File: src/rtl/song_sequencer_if.sv
// Note ROM bus between the song sequencer and the note ROM.
// ROM is synchronous: rom_data follows rom_addr by one clock.
interface song_sequencer_if;
    logic [7:0] rom_addr;
    logic [7:0] rom_data;

    modport master (
        output rom_addr,
        input  rom_data
    );

    modport slave (
        input  rom_addr,
        output rom_data
    );
endinterface

File: src/rtl/song_sequencer.sv
// Auto/learning playback sequencer: walks a song's note ROM and
// times each note in beat units, or waits for the matching key.
module song_sequencer #(
    parameter logic [24:0] BEAT_CYCLES = 25'd12_500_000,
    parameter logic [24:0] GAP_CYCLES  = 25'd1_000_000
) (
    input  logic             clk,
    input  logic             rst_n,
    input  logic [2:0]       mode,
    input  logic [1:0]       song_num,
    input  logic             pause,
    input  logic [4:0]       key,
    input  logic             key_valid,
    song_sequencer_if.master rom,
    output logic [4:0]       note_out,
    output logic [4:0]       hint_note,
    output logic             playing,
    output logic             song_done,
    output logic [7:0]       miss_cnt
);
    localparam logic [2:0] MODEAUTO = 3'b011;
    localparam logic [2:0] MODELRN  = 3'b111;

    typedef enum logic [2:0] {
        IDLE, FETCH, WAIT_ROM, PLAY, GAP, WAIT_KEY, DONE
    } state_t;

    state_t      state_q, state_d;
    logic [5:0]  idx_q, idx_d;
    logic [4:0]  note_q, note_d;
    logic [2:0]  units_q, units_d;
    logic [24:0] beat_q, beat_d;
    logic [24:0] gap_q, gap_d;
    logic [1:0]  song_q;
    logic [2:0]  mode_q;
    logic [7:0]  miss_q, miss_d;
    logic [7:0]  addr_q, addr_d;
    logic [4:0]  nout_q, nout_d;
    logic [4:0]  hint_q, hint_d;
    logic        play_q, play_d;
    logic        done_q, done_d;

    logic auto_m, lrn_m, active, was_active, restart, hold;

    always_comb begin
        auto_m     = (mode == MODEAUTO);
        lrn_m      = (mode == MODELRN);
        active     = auto_m | lrn_m;
        was_active = (mode_q == MODEAUTO) | (mode_q == MODELRN);
        restart    = (song_num != song_q) | (was_active & (mode != mode_q));
        hold       = auto_m & pause & ((state_q == PLAY) | (state_q == GAP));

        state_d = state_q;
        idx_d   = idx_q;
        note_d  = note_q;
        units_d = units_q;
        beat_d  = beat_q;
        gap_d   = gap_q;
        miss_d  = miss_q;
        done_d  = 1'b0;

        if (!active) begin
            state_d = IDLE;
            idx_d   = '0;
            units_d = '0;
            beat_d  = '0;
            gap_d   = '0;
            miss_d  = '0;
        end else if (restart) begin
            state_d = FETCH;
            idx_d   = '0;
            units_d = '0;
            beat_d  = '0;
            gap_d   = '0;
            miss_d  = '0;
        end else if (!hold) begin
            case (state_q)
                IDLE: begin
                    state_d = FETCH;
                    idx_d   = '0;
                end
                FETCH: state_d = WAIT_ROM;
                WAIT_ROM: begin
                    note_d  = rom.rom_data[7:3];
                    units_d = rom.rom_data[2:0];
                    beat_d  = '0;
                    if (rom.rom_data[2:0] == 3'd0) begin
                        state_d = DONE;
                        done_d  = 1'b1;
                    end else if (auto_m || rom.rom_data[7:3] == 5'd0) begin
                        state_d = PLAY;
                    end else begin
                        state_d = WAIT_KEY;
                    end
                end
                PLAY: begin
                    if (beat_q == BEAT_CYCLES - 25'd1) begin
                        beat_d  = '0;
                        units_d = units_q - 3'd1;
                        if (units_q == 3'd1) begin
                            state_d = GAP;
                            gap_d   = '0;
                        end
                    end else begin
                        beat_d = beat_q + 25'd1;
                    end
                end
                GAP: begin
                    if (gap_q == GAP_CYCLES - 25'd1) begin
                        state_d = FETCH;
                        idx_d   = idx_q + 6'd1;
                    end else begin
                        gap_d = gap_q + 25'd1;
                    end
                end
                WAIT_KEY: begin
                    if (key_valid && key == note_q) begin
                        state_d = GAP;
                        gap_d   = '0;
                    end else if (key_valid && miss_q != 8'hff) begin
                        miss_d = miss_q + 8'd1;
                    end
                end
                DONE:    state_d = DONE;
                default: state_d = IDLE;
            endcase
        end

        // Outputs are registered from the next state.
        nout_d = '0;
        if (state_d == PLAY && !(auto_m && pause)) nout_d = note_d;
        hint_d = (state_d == WAIT_KEY) ? note_d : 5'd0;
        play_d = (state_d == PLAY) | (state_d == GAP) | (state_d == WAIT_KEY);
        addr_d = addr_q;
        if (!active) addr_d = '0;
        else if (state_d == FETCH) addr_d = {song_num, idx_d};
    end

    always_ff @(posedge clk or negedge rst_n) begin
        if (!rst_n) begin
            state_q <= IDLE;
            idx_q   <= '0;
            note_q  <= '0;
            units_q <= '0;
            beat_q  <= '0;
            gap_q   <= '0;
            song_q  <= '0;
            mode_q  <= '0;
            miss_q  <= '0;
            addr_q  <= '0;
            nout_q  <= '0;
            hint_q  <= '0;
            play_q  <= 1'b0;
            done_q  <= 1'b0;
        end else begin
            state_q <= state_d;
            idx_q   <= idx_d;
            note_q  <= note_d;
            units_q <= units_d;
            beat_q  <= beat_d;
            gap_q   <= gap_d;
            song_q  <= song_num;
            mode_q  <= mode;
            miss_q  <= miss_d;
            addr_q  <= addr_d;
            nout_q  <= nout_d;
            hint_q  <= hint_d;
            play_q  <= play_d;
            done_q  <= done_d;
        end
    end

    assign rom.rom_addr = addr_q;
    assign note_out     = nout_q;
    assign hint_note    = hint_q;
    assign playing      = play_q;
    assign song_done    = done_q;
    assign miss_cnt     = miss_q;
endmodule
File: src/flat_wrapper.sv
// flat-port wrapper written by rule: the top's interface ports become plain ports
module song_sequencer_flat 
#(
    parameter logic [24:0] BEAT_CYCLES = 25'd12_500_000,
    parameter logic [24:0] GAP_CYCLES  = 25'd1_000_000
)
  (clk, rst_n, mode, song_num, pause, key, key_valid, note_out, hint_note, playing, song_done, miss_cnt, rom_rom_addr, rom_rom_data);
  song_sequencer_if rom_i ();
  input  logic clk;
  input  logic rst_n;
  input  logic [2:0] mode;
  input  logic [1:0] song_num;
  input  logic pause;
  input  logic [4:0] key;
  input  logic key_valid;
  output logic [4:0] note_out;
  output logic [4:0] hint_note;
  output logic playing;
  output logic song_done;
  output logic [7:0] miss_cnt;
  output wire logic [$bits(rom_i.rom_addr)-1:0] rom_rom_addr;
  input wire logic [$bits(rom_i.rom_data)-1:0] rom_rom_data;
  assign rom_rom_addr = rom_i.rom_addr;
  assign rom_i.rom_data = rom_rom_data;
  song_sequencer #(.BEAT_CYCLES(BEAT_CYCLES), .GAP_CYCLES(GAP_CYCLES)) u_core (.clk(clk), .rst_n(rst_n), .mode(mode), .song_num(song_num), .pause(pause), .key(key), .key_valid(key_valid), .rom(rom_i), .note_out(note_out), .hint_note(hint_note), .playing(playing), .song_done(song_done), .miss_cnt(miss_cnt));
endmodule
File: config.mk
export PLATFORM = ihp-sg13g2
export DESIGN_NAME = song_sequencer_flat
export DESIGN_NICKNAME = d
export VERILOG_FILES = /design/src/rtl/song_sequencer_if.sv /design/src/rtl/song_sequencer.sv /design/src/flat_wrapper.sv
export SDC_FILE = /design/constraint.sdc
export NUM_CORES = 1
export LEC_CHECK = 0
export BUFFER_PORTS_ARGS = -buffer_cell sg13g2_buf_2
export CORE_ASPECT_RATIO = 0.75
export CORE_UTILIZATION = 58
export CTS_CLUSTER_DIAMETER = 50
export DETAILED_ROUTE_END_ITERATION = 10
export PLACE_DENSITY = 0.8
export SLEW_MARGIN = 20
export SYNTH_ARGS = -nofsm -noshare
export SYNTH_HDL_FRONTEND = slang
export SYNTH_SLANG_ARGS = --single-unit
File: constraint.sdc
create_clock -name clk -period 4.42 [get_ports clk]
set_clock_uncertainty 0.2 [all_clocks]
set_input_delay 0.221 -clock clk [delete_from_list [all_inputs] [get_ports clk]]
set_output_delay 0.221 -clock clk [all_outputs]
set_load 0.01 [all_outputs]
==> results.toml, run 1 <==
[grt]
grt_overflow = 0
grt_antenna_before_repair = 0
grt_first_pass_wirelength_um = 27900
track_usage = 0.0895
grt_max_degree = 17
grt_pass1_vias = 4427

[cts]
clock_sinks = 100
clock_latency_ns = 0.30
clkTransAtPathRegs_ns = 0.03
postCtsSetupRepairBufs = 0
numCtsBuffers = 17
htreeDepth = 4
cts_tree = "built"
cts-root-buf = "buf_8"
cts_max_path_buffers = 2

[logic_synthesis]
synth_top_cell_area_share = 0.510
syn_nets = 586
synth.avg_cell_area_um2 = 17.0
ys_seq_elements = 100
yosysUniqueCellTypes = 33
yosysTopAreaCell = "dfrbpq_1"
yosysSeqAreaShare = 0.510
syn_inst = 564
synth_warnings = 1
netlist_area_um2 = 9600
synthTopCellsByArea = "dfrbpq_1 51%, o21ai_1 5.0%, nor2_1 4.6%"

[finish]
nets = 673
final_util = 0.679
multi_input_area_um2 = 4220
fillers = 738
drive_gt1_frac = 0.113
seq_area_um2 = 4900
antennaDiodeCount = 0
syn_to_final_growth_pct = 14.6

[routing]
metal2_length_um = 8480
drc = 0
wl_metal4_um = 649
first_pass_iters = 5
drt_iter0_markers = 268
routedWlPerCell_um = 26.5
vias_per_cell = 6.64
drt_wl_total_um = 17500
vias = 4389
wl_metal3_um = 8360
postRouteAntennaNets = 0

[setup_path]
cp-end-kind = "register"
path_class = "in -> reg"
start_kind = "primary input"
cp_data_required_time_ns = 4.40
crit_fanout = 7
crit_arrival_ns = 2.61

[floorplanning]
core_area_um2 = 16200
die_h_um = 146
start_util = 0.592
die_w_um = 184
ios = 50
tap_cells = 0
rows = 29
dieArea_um2 = 26900

[timing]
rsz0062_at_grt = "no"
hold_viol = 0
finalSetupViolations = 0
fmax_mhz = 381
fin_crit_sh = 0.594
maxSlewViolCount = 0
worst_pin_slew_ns = 0.497
drv_fanout = 1
fin_crit_ns = 2.63
fin_tns_setup_ns = 0
max_slew_margin = 0.802
setup_ws_ns = 1.79

[placement]
portBuffers = 49
hpwl_um = 13000
place_ws_ns = 2.11
gp_congestion = 0.486

[pwr]
p_per_area_nw_per_um2 = 192
peakVddDrop_mv = 2.91
power_leakage_nw = 396

[status]
violations = "fanout limit"
status = "finished, violations left"

[job]
cap_violations = 0

[hold_path]
min_path_type = "in -> reg"
what timing repair did:
item	4_1_cts	5_1_grt
resized for setup	0	0
hold endpoints to repair	14	0
hold buffers	14	0
per-stage QoR:
stage	instance area (um^2)	cells	power (W)	hold WS (ns)
global placement	9960	618	0.00129	0.0917
CTS	11000	661	0.00213	0.0333
finish	11000	661	0.00212	0.0348
detailed placement	9960	618	0.00129	0.0961
global route	11000	661	0.00217	0.0494
floorplan	9600	564	0.00127	0.0532
per-layer routing:
layer,vias to the layer above,GRT usage,part of all wire
Metal4,4,0.00285,0.037
Metal1,2236,-,-
Metal2,2025,0.214,0.48
Metal3,124,0.148,0.48
Metal5,-,0,0.0023
worst paths after layout:
path	startpoint	endpoint	cells after the start	slack (ns)
max	mode[0]	u_core.song_done	9	1.79
min	rom_rom_data[0]	u_core.units_q[0]	4	0.03
max reg2reg	u_core.gap_q[0]	u_core.rom.rom_addr[0]	7	2.13
min reg2reg	u_core.miss_cnt[7]	u_core.miss_cnt[7]	2	0.10
max in group asynchronous	rst_n	u_core.beat_q[16]	6	2.65
min in group asynchronous	rst_n	u_core.playing	2	0.30
power breakdown:
part	total [W]	internal, W	switching, W
Combinational	0.0000619	0.0000241	0.0000377
Sequential	0.00123	0.00123	0.00000192
Clock	0.000826	0.000550	0.000276
Total	0.00212	0.00180	0.000315
worst max-delay path, stage by stage:
cell	delay, ns
dlygate4sd3_1	0.34
buf_2	0.08
and2_1	0.12
buf_1	0.18
a21oi_1	0.16
nor3_1	0.41
nand3b_1	0.47
nor4_1	0.20
dlygate4sd3_1	0.43
kinds of logic (layout without fill, tap and decap cells):
logic type | after synthesis | count (layout) | share of synthesized area
buf+inv | 55 | 152 | 0.0501
mux | 16 | 16 | 0.0302
compound gates | 107 | 107 | 0.108
flops | 100 | 100 | 0.510
xor+xnor | 36 | 36 | 0.0544
simple gates | 250 | 250 | 0.247
cell type report:
class / count / share of cell area
Clock inverter: 12 / 0.00594
Inverter: 25 / 0.0124
Multi-Input combinational cell: 409 / 0.384
Clock buffer: 17 / 0.0681
Sequential cell: 100 / 0.445
Timing Repair Buffer: 98 / 0.0843
cells in the final DEF, fill, tap and decap left out, types with 4 or more instances in the layout:
cell	instances
nand3b_1	6
and2_1	18
inv_1	37
a21o_1	9
nor3_1	16
nand4_1	17
dfrbpq_1	100
nor2_1	61
and3_1	6
nor4_1	8
or2_1	4
xnor2_1	8
buf_2	49
xor2_1	28
nand2_1	41
o21ai_1	53
and4_1	14
nor2b_1	8
a22oi_1	10
nand3_1	24
buf_16	16
buf_1	35
or3_1	12
nand2b_1	4
mux2_1	16
nor4_2	4
a21oi_1	32
dlygate4sd3_1	14
synth_stat cells:
cell type  instances
a21o_1             9
a21oi_1           32
a21oi_2            1
a221oi_1           2
a22oi_1           10
and2_1            18
and3_1             6
and4_1            14
buf_1             11
buf_2             12
buf_4              1
buf_8              6
dfrbpq_1         100
inv_1             25
mux2_1            16
nand2_1           41
nand2_2            3
nand2b_1           4
nand3_1           24
nand3b_1           6
nand4_1           17
nor2_1            61
nor2b_1            8
nor3_1            16
nor3_2             1
nor4_1             8
nor4_2             4
o21ai_1           53
or2_1              4
or3_1             12
or4_1              3
xnor2_1            8
xor2_1            28
state kept, by name, indices dropped and copies added (netlist names):
register	cells
u_core.mode_q	3
u_core.state_q	3
u_core.beat_q	25
u_core.playing	1
u_core.miss_cnt	8
u_core.gap_q	25
u_core.idx_q	6
u_core.song_done	1
u_core.note_out	5
u_core.hint_note	5
u_core.note_q	5
u_core.rom.rom_addr	8
u_core.units_q	3
u_core.song_q	2
Note: power is estimated with default switching activity, not from simulation.
==> inputs of run 2 (changes only) <==
- CORE_UTILIZATION: 58 -> 54
- PLACE_DENSITY: 0.8 -> 0.79
- clock period: 4.42 -> 2.3 ns (I/O delays scaled with it)
==> run 2 against run 1 <==
Compared with the run above: the flow still finishes with violations (fanout limit); hold slack improved by 0.073 ns; setup slack got worse by 1.6 ns; final area rose by 0.81%; die area rose by 5.8%; critical path type is now reg -> reg; largest cell class unchanged.
==> results.toml, run 2 (synthesized netlist as in run 1, its figures left out) <==
[routing]
vias_per_cell = 6.64
drt_wl_total_um = 18500
drt_iter0_markers = 362
postRouteAntennaNets = 0
first_pass_iters = 4
routedWlPerCell_um = 27.7
metal2_length_um = 9330
wl_metal3_um = 8370
vias = 4446
drc = 0
wl_metal4_um = 821

[timing]
rsz0062_at_grt = "no"
setup_ws_ns = 0.205
hold_viol = 0
drv_fanout = 1
fin_crit_ns = 2.10
max_slew_margin = 0.826
fin_crit_sh = 0.911
fin_tns_setup_ns = 0
fmax_mhz = 477
finalSetupViolations = 0
worst_pin_slew_ns = 0.435
maxSlewViolCount = 0

[grt]
grt_pass1_vias = 4507
grt_antenna_before_repair = 0
grt_overflow = 0
grt_first_pass_wirelength_um = 29800
track_usage = 0.0906
grt_max_degree = 17

[finish]
final_util = 0.637
layout_commonest_cell = "dfrbpq_1"
syn_to_final_growth_pct = 15.5
fillers = 833
layout_common_cells = "100 x dfrbpq_1, 61 x nor2_1, 53 x o21ai_1"
drive_gt1_frac = 0.116
top_regs = "u_core.beat_q (25), u_core.gap_q (25)"
nets = 682
instances_no_fill = 670
antennaDiodeCount = 0

[placement]
place_ws_ns = 0.140
gp_congestion = 0.503
placed_cells = 622
hpwl_um = 13700
portBuffers = 49

[cts]
numCtsBuffers = 17
clock_sinks = 100
cts_max_path_buffers = 2
htreeDepth = 4
clock_latency_ns = 0.30
cts-root-buf = "buf_8"
clkTransAtPathRegs_ns = 0.03
cts_tree = "built"

[setup_path]
critPathBufInv = 2
reg2reg_setup_slack_ns = 0.20
crit_fanout = 6
cp-end-kind = "register"
start_kind = "register"
crit_arrival_ns = 2.05
worst_path_max_delay_cell = "o21ai_1"
cp_data_required_time_ns = 2.25
r2r.worst_path.cells = 9
cpPeakStageDelay_ns = 0.36
path_delay_family = "simple AND/OR/NAND/NOR gates"
crit_chain = "nand4_1, nor4_2, nand3_1, a22oi_1, buf_2, buf_1, nand2_2, o21ai_1, a21oi_1"
rr_startpoint = "u_core.beat_q[15]"
path_class = "reg -> reg"
timing.rr.end = "u_core.gap_q[4]"

[floorplanning]
die_w_um = 189
core_area_um2 = 17400
die_h_um = 150
start_util = 0.551
dieArea_um2 = 28400
rows = 30
tap_cells = 0
ios = 50

[pwr]
power_leakage_nw = 469
p_per_area_nw_per_um2 = 368
peakVddDrop_mv = 8.65
power.total_w = 0.00408

[hold_path]
hold_path_end = "u_core.units_q[2]"
min_path_type = "reg -> reg"
hp-start = "u_core.units_q[2]"
holdPathStages = 2

[status]
status = "finished, violations left"
violations = "fanout limit"

[job]
cap_violations = 0
run 2: layout make-up:
cell class              count  area [um^2]  area share
flip-flops and latches    100         4900       0.442
inverters                  25          136      0.0123
multi-input cells         409         4220       0.381
clock inverters            12         65.3     0.00589
repair buffers            107         1020      0.0916
clock buffers              17          749      0.0676
run 2: layer usage:
layer,share of wire,up-vias,global-route usage
Metal5,0.00081,-,0
Metal4,0.044,4,0.00296
Metal1,-,2255,-
Metal3,0.45,146,0.142
Metal2,0.50,2041,0.230
run 2: per-stage QoR:
stage	hold WS, ns	instance area, um^2
2_1_floorplan	-0.0528	9600
4_1_cts	0.101	11100
3_3_place_gp	0.0201	9990
3_5_place_dp	0.0213	9990
5_1_grt	0.115	11100
6_report	0.108	11100
run 2: repair_timing:
action / CTS / global route
hold buffers: 16 / 0
setup buffers: 0 / 3
endpoints found under the hold margin: 28 / 0
setup endpoints to repair: 0 / 9
resized for setup: 0 / 1
run 2: worst max path at each step:
stage / start / endpoint / slack (ns) / depth (start not counted)
6_report: u_core.beat_q[15] / u_core.gap_q[4] / 0.20 / 9
5_1_grt: u_core.gap_q[0] / u_core.gap_q[19] / 0.05 / 9
4_1_cts: u_core.gap_q[0] / u_core.rom.rom_addr[3] / 0.13 / 8
3_5_place_dp: u_core.gap_q[0] / u_core.rom.rom_addr[3] / 0.14 / 8
3_3_place_gp: u_core.gap_q[0] / u_core.rom.rom_addr[2] / 0.27 / 8
2_1_floorplan: u_core.beat_q[0] / u_core.rom.rom_addr[5] / 0.49 / 11
run 2: worst register-to-register path: cells and delay by family, from the launching register on:
family / cells / stage delay (ns)
AO/OA/AOI/OAI: 3 / 0.56
buffers and inverters: 2 / 0.23
flip-flops: 1 / 0.24
AND/OR/NAND/NOR: 4 / 0.72
run 2: where the power goes:
group          total [W]  internal [W]  switching, W
clock            0.00159       0.00106      0.000534
combinational   0.000122     0.0000484     0.0000734
sequential       0.00236       0.00236    0.00000396
==> inputs of run 3 (changes only) <==
- ABC_AREA: unset -> 1
- CTS_CLUSTER_DIAMETER: 50 -> 80
==> run 3 against run 2 <==
Compared with the run above: the run still ends with fanout limit unresolved; final area rose by 0.80%; via count grew 5.0%; total power shrank 0.68%; wire length fell by 7.3%; area after synthesis decreased by 0.32%; largest power group unchanged; count of clock-buffer cells in the layout unchanged; clock power about the same; sequential share of layout area shrank 0.35 points; global-route usage shrank 0.54 points; synthesized cell count rose by 18%; first-iteration DRC count decreased by 3.0%; utilization up 0.71 points.
==> results.toml, run 3 <==
[grt]
grt_pass1_vias = 4622
grt_max_degree = 17
grt_antenna_before_repair = 0
grt_first_pass_wirelength_um = 28100
track_usage = 0.0852
grt_overflow = 0

[setup_path]
start_kind = "primary input"
r2r.worst_path.cells = 14
path_delay_family = "buffers and inverters"
rr_startpoint = "u_core.beat_q[18]"
crit_arrival_ns = 2.07
critPathBufInv = 5
cp_data_required_time_ns = 2.28
cp-end-kind = "register"
path_class = "in -> reg"
reg2reg_setup_slack_ns = 0.28
crit_fanout = 8
cpPeakStageDelay_ns = 0.36
timing.rr.end = "u_core.gap_q[12]"
crit_chain = "dlygate4sd3_1, buf_2, xor2_1, nor2_1, nand3_1, inv_1, nand2_1, nand2_1, buf_1, buf_1, a21o_1, nor2b_1"
worstSetupStartpoint = "song_num[1]"
worst_path_max_delay_cell = "dlygate4sd3_1"

[hold_path]
min_path_type = "in -> reg"
holdPathStages = 5
hp-start = "pause"
hold_path_end = "u_core.state_q[2]"

[status]
status = "finished, violations left"
violations = "fanout limit"

[logic_synthesis]
synthTopCellsByArea = "dfrbpq_1 51%, nand2_1 8.6%, nor2_1 7.1%"
synth.most_common_cell = "nand2_1"
ys_seq_elements = 100
yosysSeqAreaShare = 0.512
ys.flop_type = "dfrbpq_1"
synth_warnings = 1
netlist_area_um2 = 9570
syn_nets = 688
yosys-top-cells-count = "113 x nand2_1, 100 x dfrbpq_1, 94 x nor2_1"
synth.avg_cell_area_um2 = 14.4
yosysTopAreaCell = "dfrbpq_1"
syn_inst = 666
synth_top_cell_area_share = 0.512
yosysUniqueCellTypes = 28

[routing]
routedWlPerCell_um = 22.0
drt_iter0_markers = 351
drc = 0
vias_per_cell = 5.96
first_pass_iters = 5
vias = 4668
drt_wl_total_um = 17200
postRouteAntennaNets = 0

[finish]
layout_commonest_cell = "nand2_1"
drive_gt1_frac = 0.133
fillers = 870
layout_common_cells = "113 x nand2_1, 100 x dfrbpq_1, 99 x inv_1"
syn_to_final_growth_pct = 16.8
nets = 795
antennaDiodeCount = 0
top_regs = "u_core.beat_q (25), u_core.gap_q (25)"
final_util = 0.644

[pwr]
clkPwrFrac = 0.389
swShare = 0.146
p_per_area_nw_per_um2 = 362
peakVddDrop_mv = 4.17
seqPwrFrac = 0.581
comb_power_share = 0.030
power_report.internal_total_w = 0.00345
power_leakage_nw = 448
switchingPower_w = 0.000593

[job]
cap_violations = 0

[floorplanning]
core_area_um2 = 17400
ios = 50
dieArea_um2 = 28400
start_util = 0.551
die_w_um = 189
die_h_um = 150
tap_cells = 0
rows = 30

[timing]
fin_crit_ns = 2.09
setup_ws_ns = 0.208
maxSlewViolCount = 0
fmax_mhz = 478
fin_tns_setup_ns = 0
rsz0062_at_grt = "no"
hold_viol = 0
max_slew_margin = 0.863
worst_pin_slew_ns = 0.342
fin_crit_sh = 0.910
drv_fanout = 1
whs_ns = 0.0799
finalSetupViolations = 0

[cts]
numCtsBuffers = 17
clkTransAtPathRegs_ns = 0.03
clock_latency_ns = 0.31
cts-root-buf = "buf_8"
cts_max_path_buffers = 2
cts_resized = 0
postCtsSetupRepairBufs = 0
hold_buffers = 15
clock_sinks = 100
htreeDepth = 4
cts_tree = "built"

[placement]
place_ws_ns = 0.288
portBuffers = 49
hpwl_um = 13100
gp_congestion = 0.497
==> run 3: changes by cell type in the layout (fill, tap and decap cells not counted), sizes merged, moves of 19 or more <==
cell,previous run,this run
inv,37,103
nand2,44,129
nor2,61,103
nor3,17,46
o21ai,53,34
xor2,28,2
==> run 3: worst max path at each step <==
| stage | cells past startpoint | slack (ns) | endpoint |
|---|---|---|---|
| final | 12 | 0.21 | u_core.gap_q[10] |
| after CTS | 14 | 0.24 | u_core.gap_q[10] |
| after floorplan | 14 | 0.77 | u_core.gap_q[11] |
| after global placement | 14 | 0.36 | u_core.gap_q[12] |
| after global routing | 14 | 0.02 | u_core.gap_q[7] |
| after detailed placement | 13 | 0.29 | u_core.gap_q[10] |
==> run 3: kinds of logic after synthesis <==
kind of cell,Yosys count,share of synthesized area
buffers and inverters,105,0.0713
DFF,100,0.512
xor gates and xnor gates,3,0.00455
AOI/OAI and AO/OA,75,0.0749
and+or+nand+nor,383,0.337
==> run 3: per-layer routing <==
metal | vias up | share of wire | track usage | wire length, um
Metal1 | 2437 | - | - | -
Metal2 | 2081 | 0.53 | 0.222 | 9190
Metal3 | 150 | 0.43 | 0.131 | 7400
Metal4 | 0 | 0.035 | 0 | 600
Metal5 | - | 0 | 0 | 0
==> run 3: layout make-up <==
type	count	area [um^2]	share of cell area
flip-flops and latches	100	4900	0.438
multi-input cells	461	3990	0.357
repair buffers	102	967	0.0865
clock buffers	17	749	0.0670
inverters	91	506	0.0453
clock inverters	12	65.3	0.00584
==> run 3: worst reg2reg max path, delay by kind of cell, from the launching register on <==
| kind | cells | stage delay [ns] |
|---|---|---|
| buf+inv | 4 | 0.44 |
| compound gates | 1 | 0.06 |
| flops | 1 | 0.19 |
| simple gates | 9 | 1.02 |
==> run 3: power groups by stage <==
stage          registers, W  clock network (W)  logic [W]
6_report            0.00235            0.00157   0.000119
5_1_grt             0.00235            0.00167   0.000132
4_1_cts             0.00235            0.00160   0.000118
3_5_place_dp        0.00237                  0   0.000102
3_3_place_gp        0.00237                  0  0.0000984
2_1_floorplan       0.00238                  0  0.0000458
==> run 3: per-stage QoR <==
stage                     power (W)  instance area, um^2  instances
after global routing        0.00415                11200        783
after detailed placement    0.00248                10100        739
after global placement      0.00247                10100        739
after floorplan             0.00242                 9570        666
after CTS                   0.00407                11200        783
final                       0.00405                11200        783
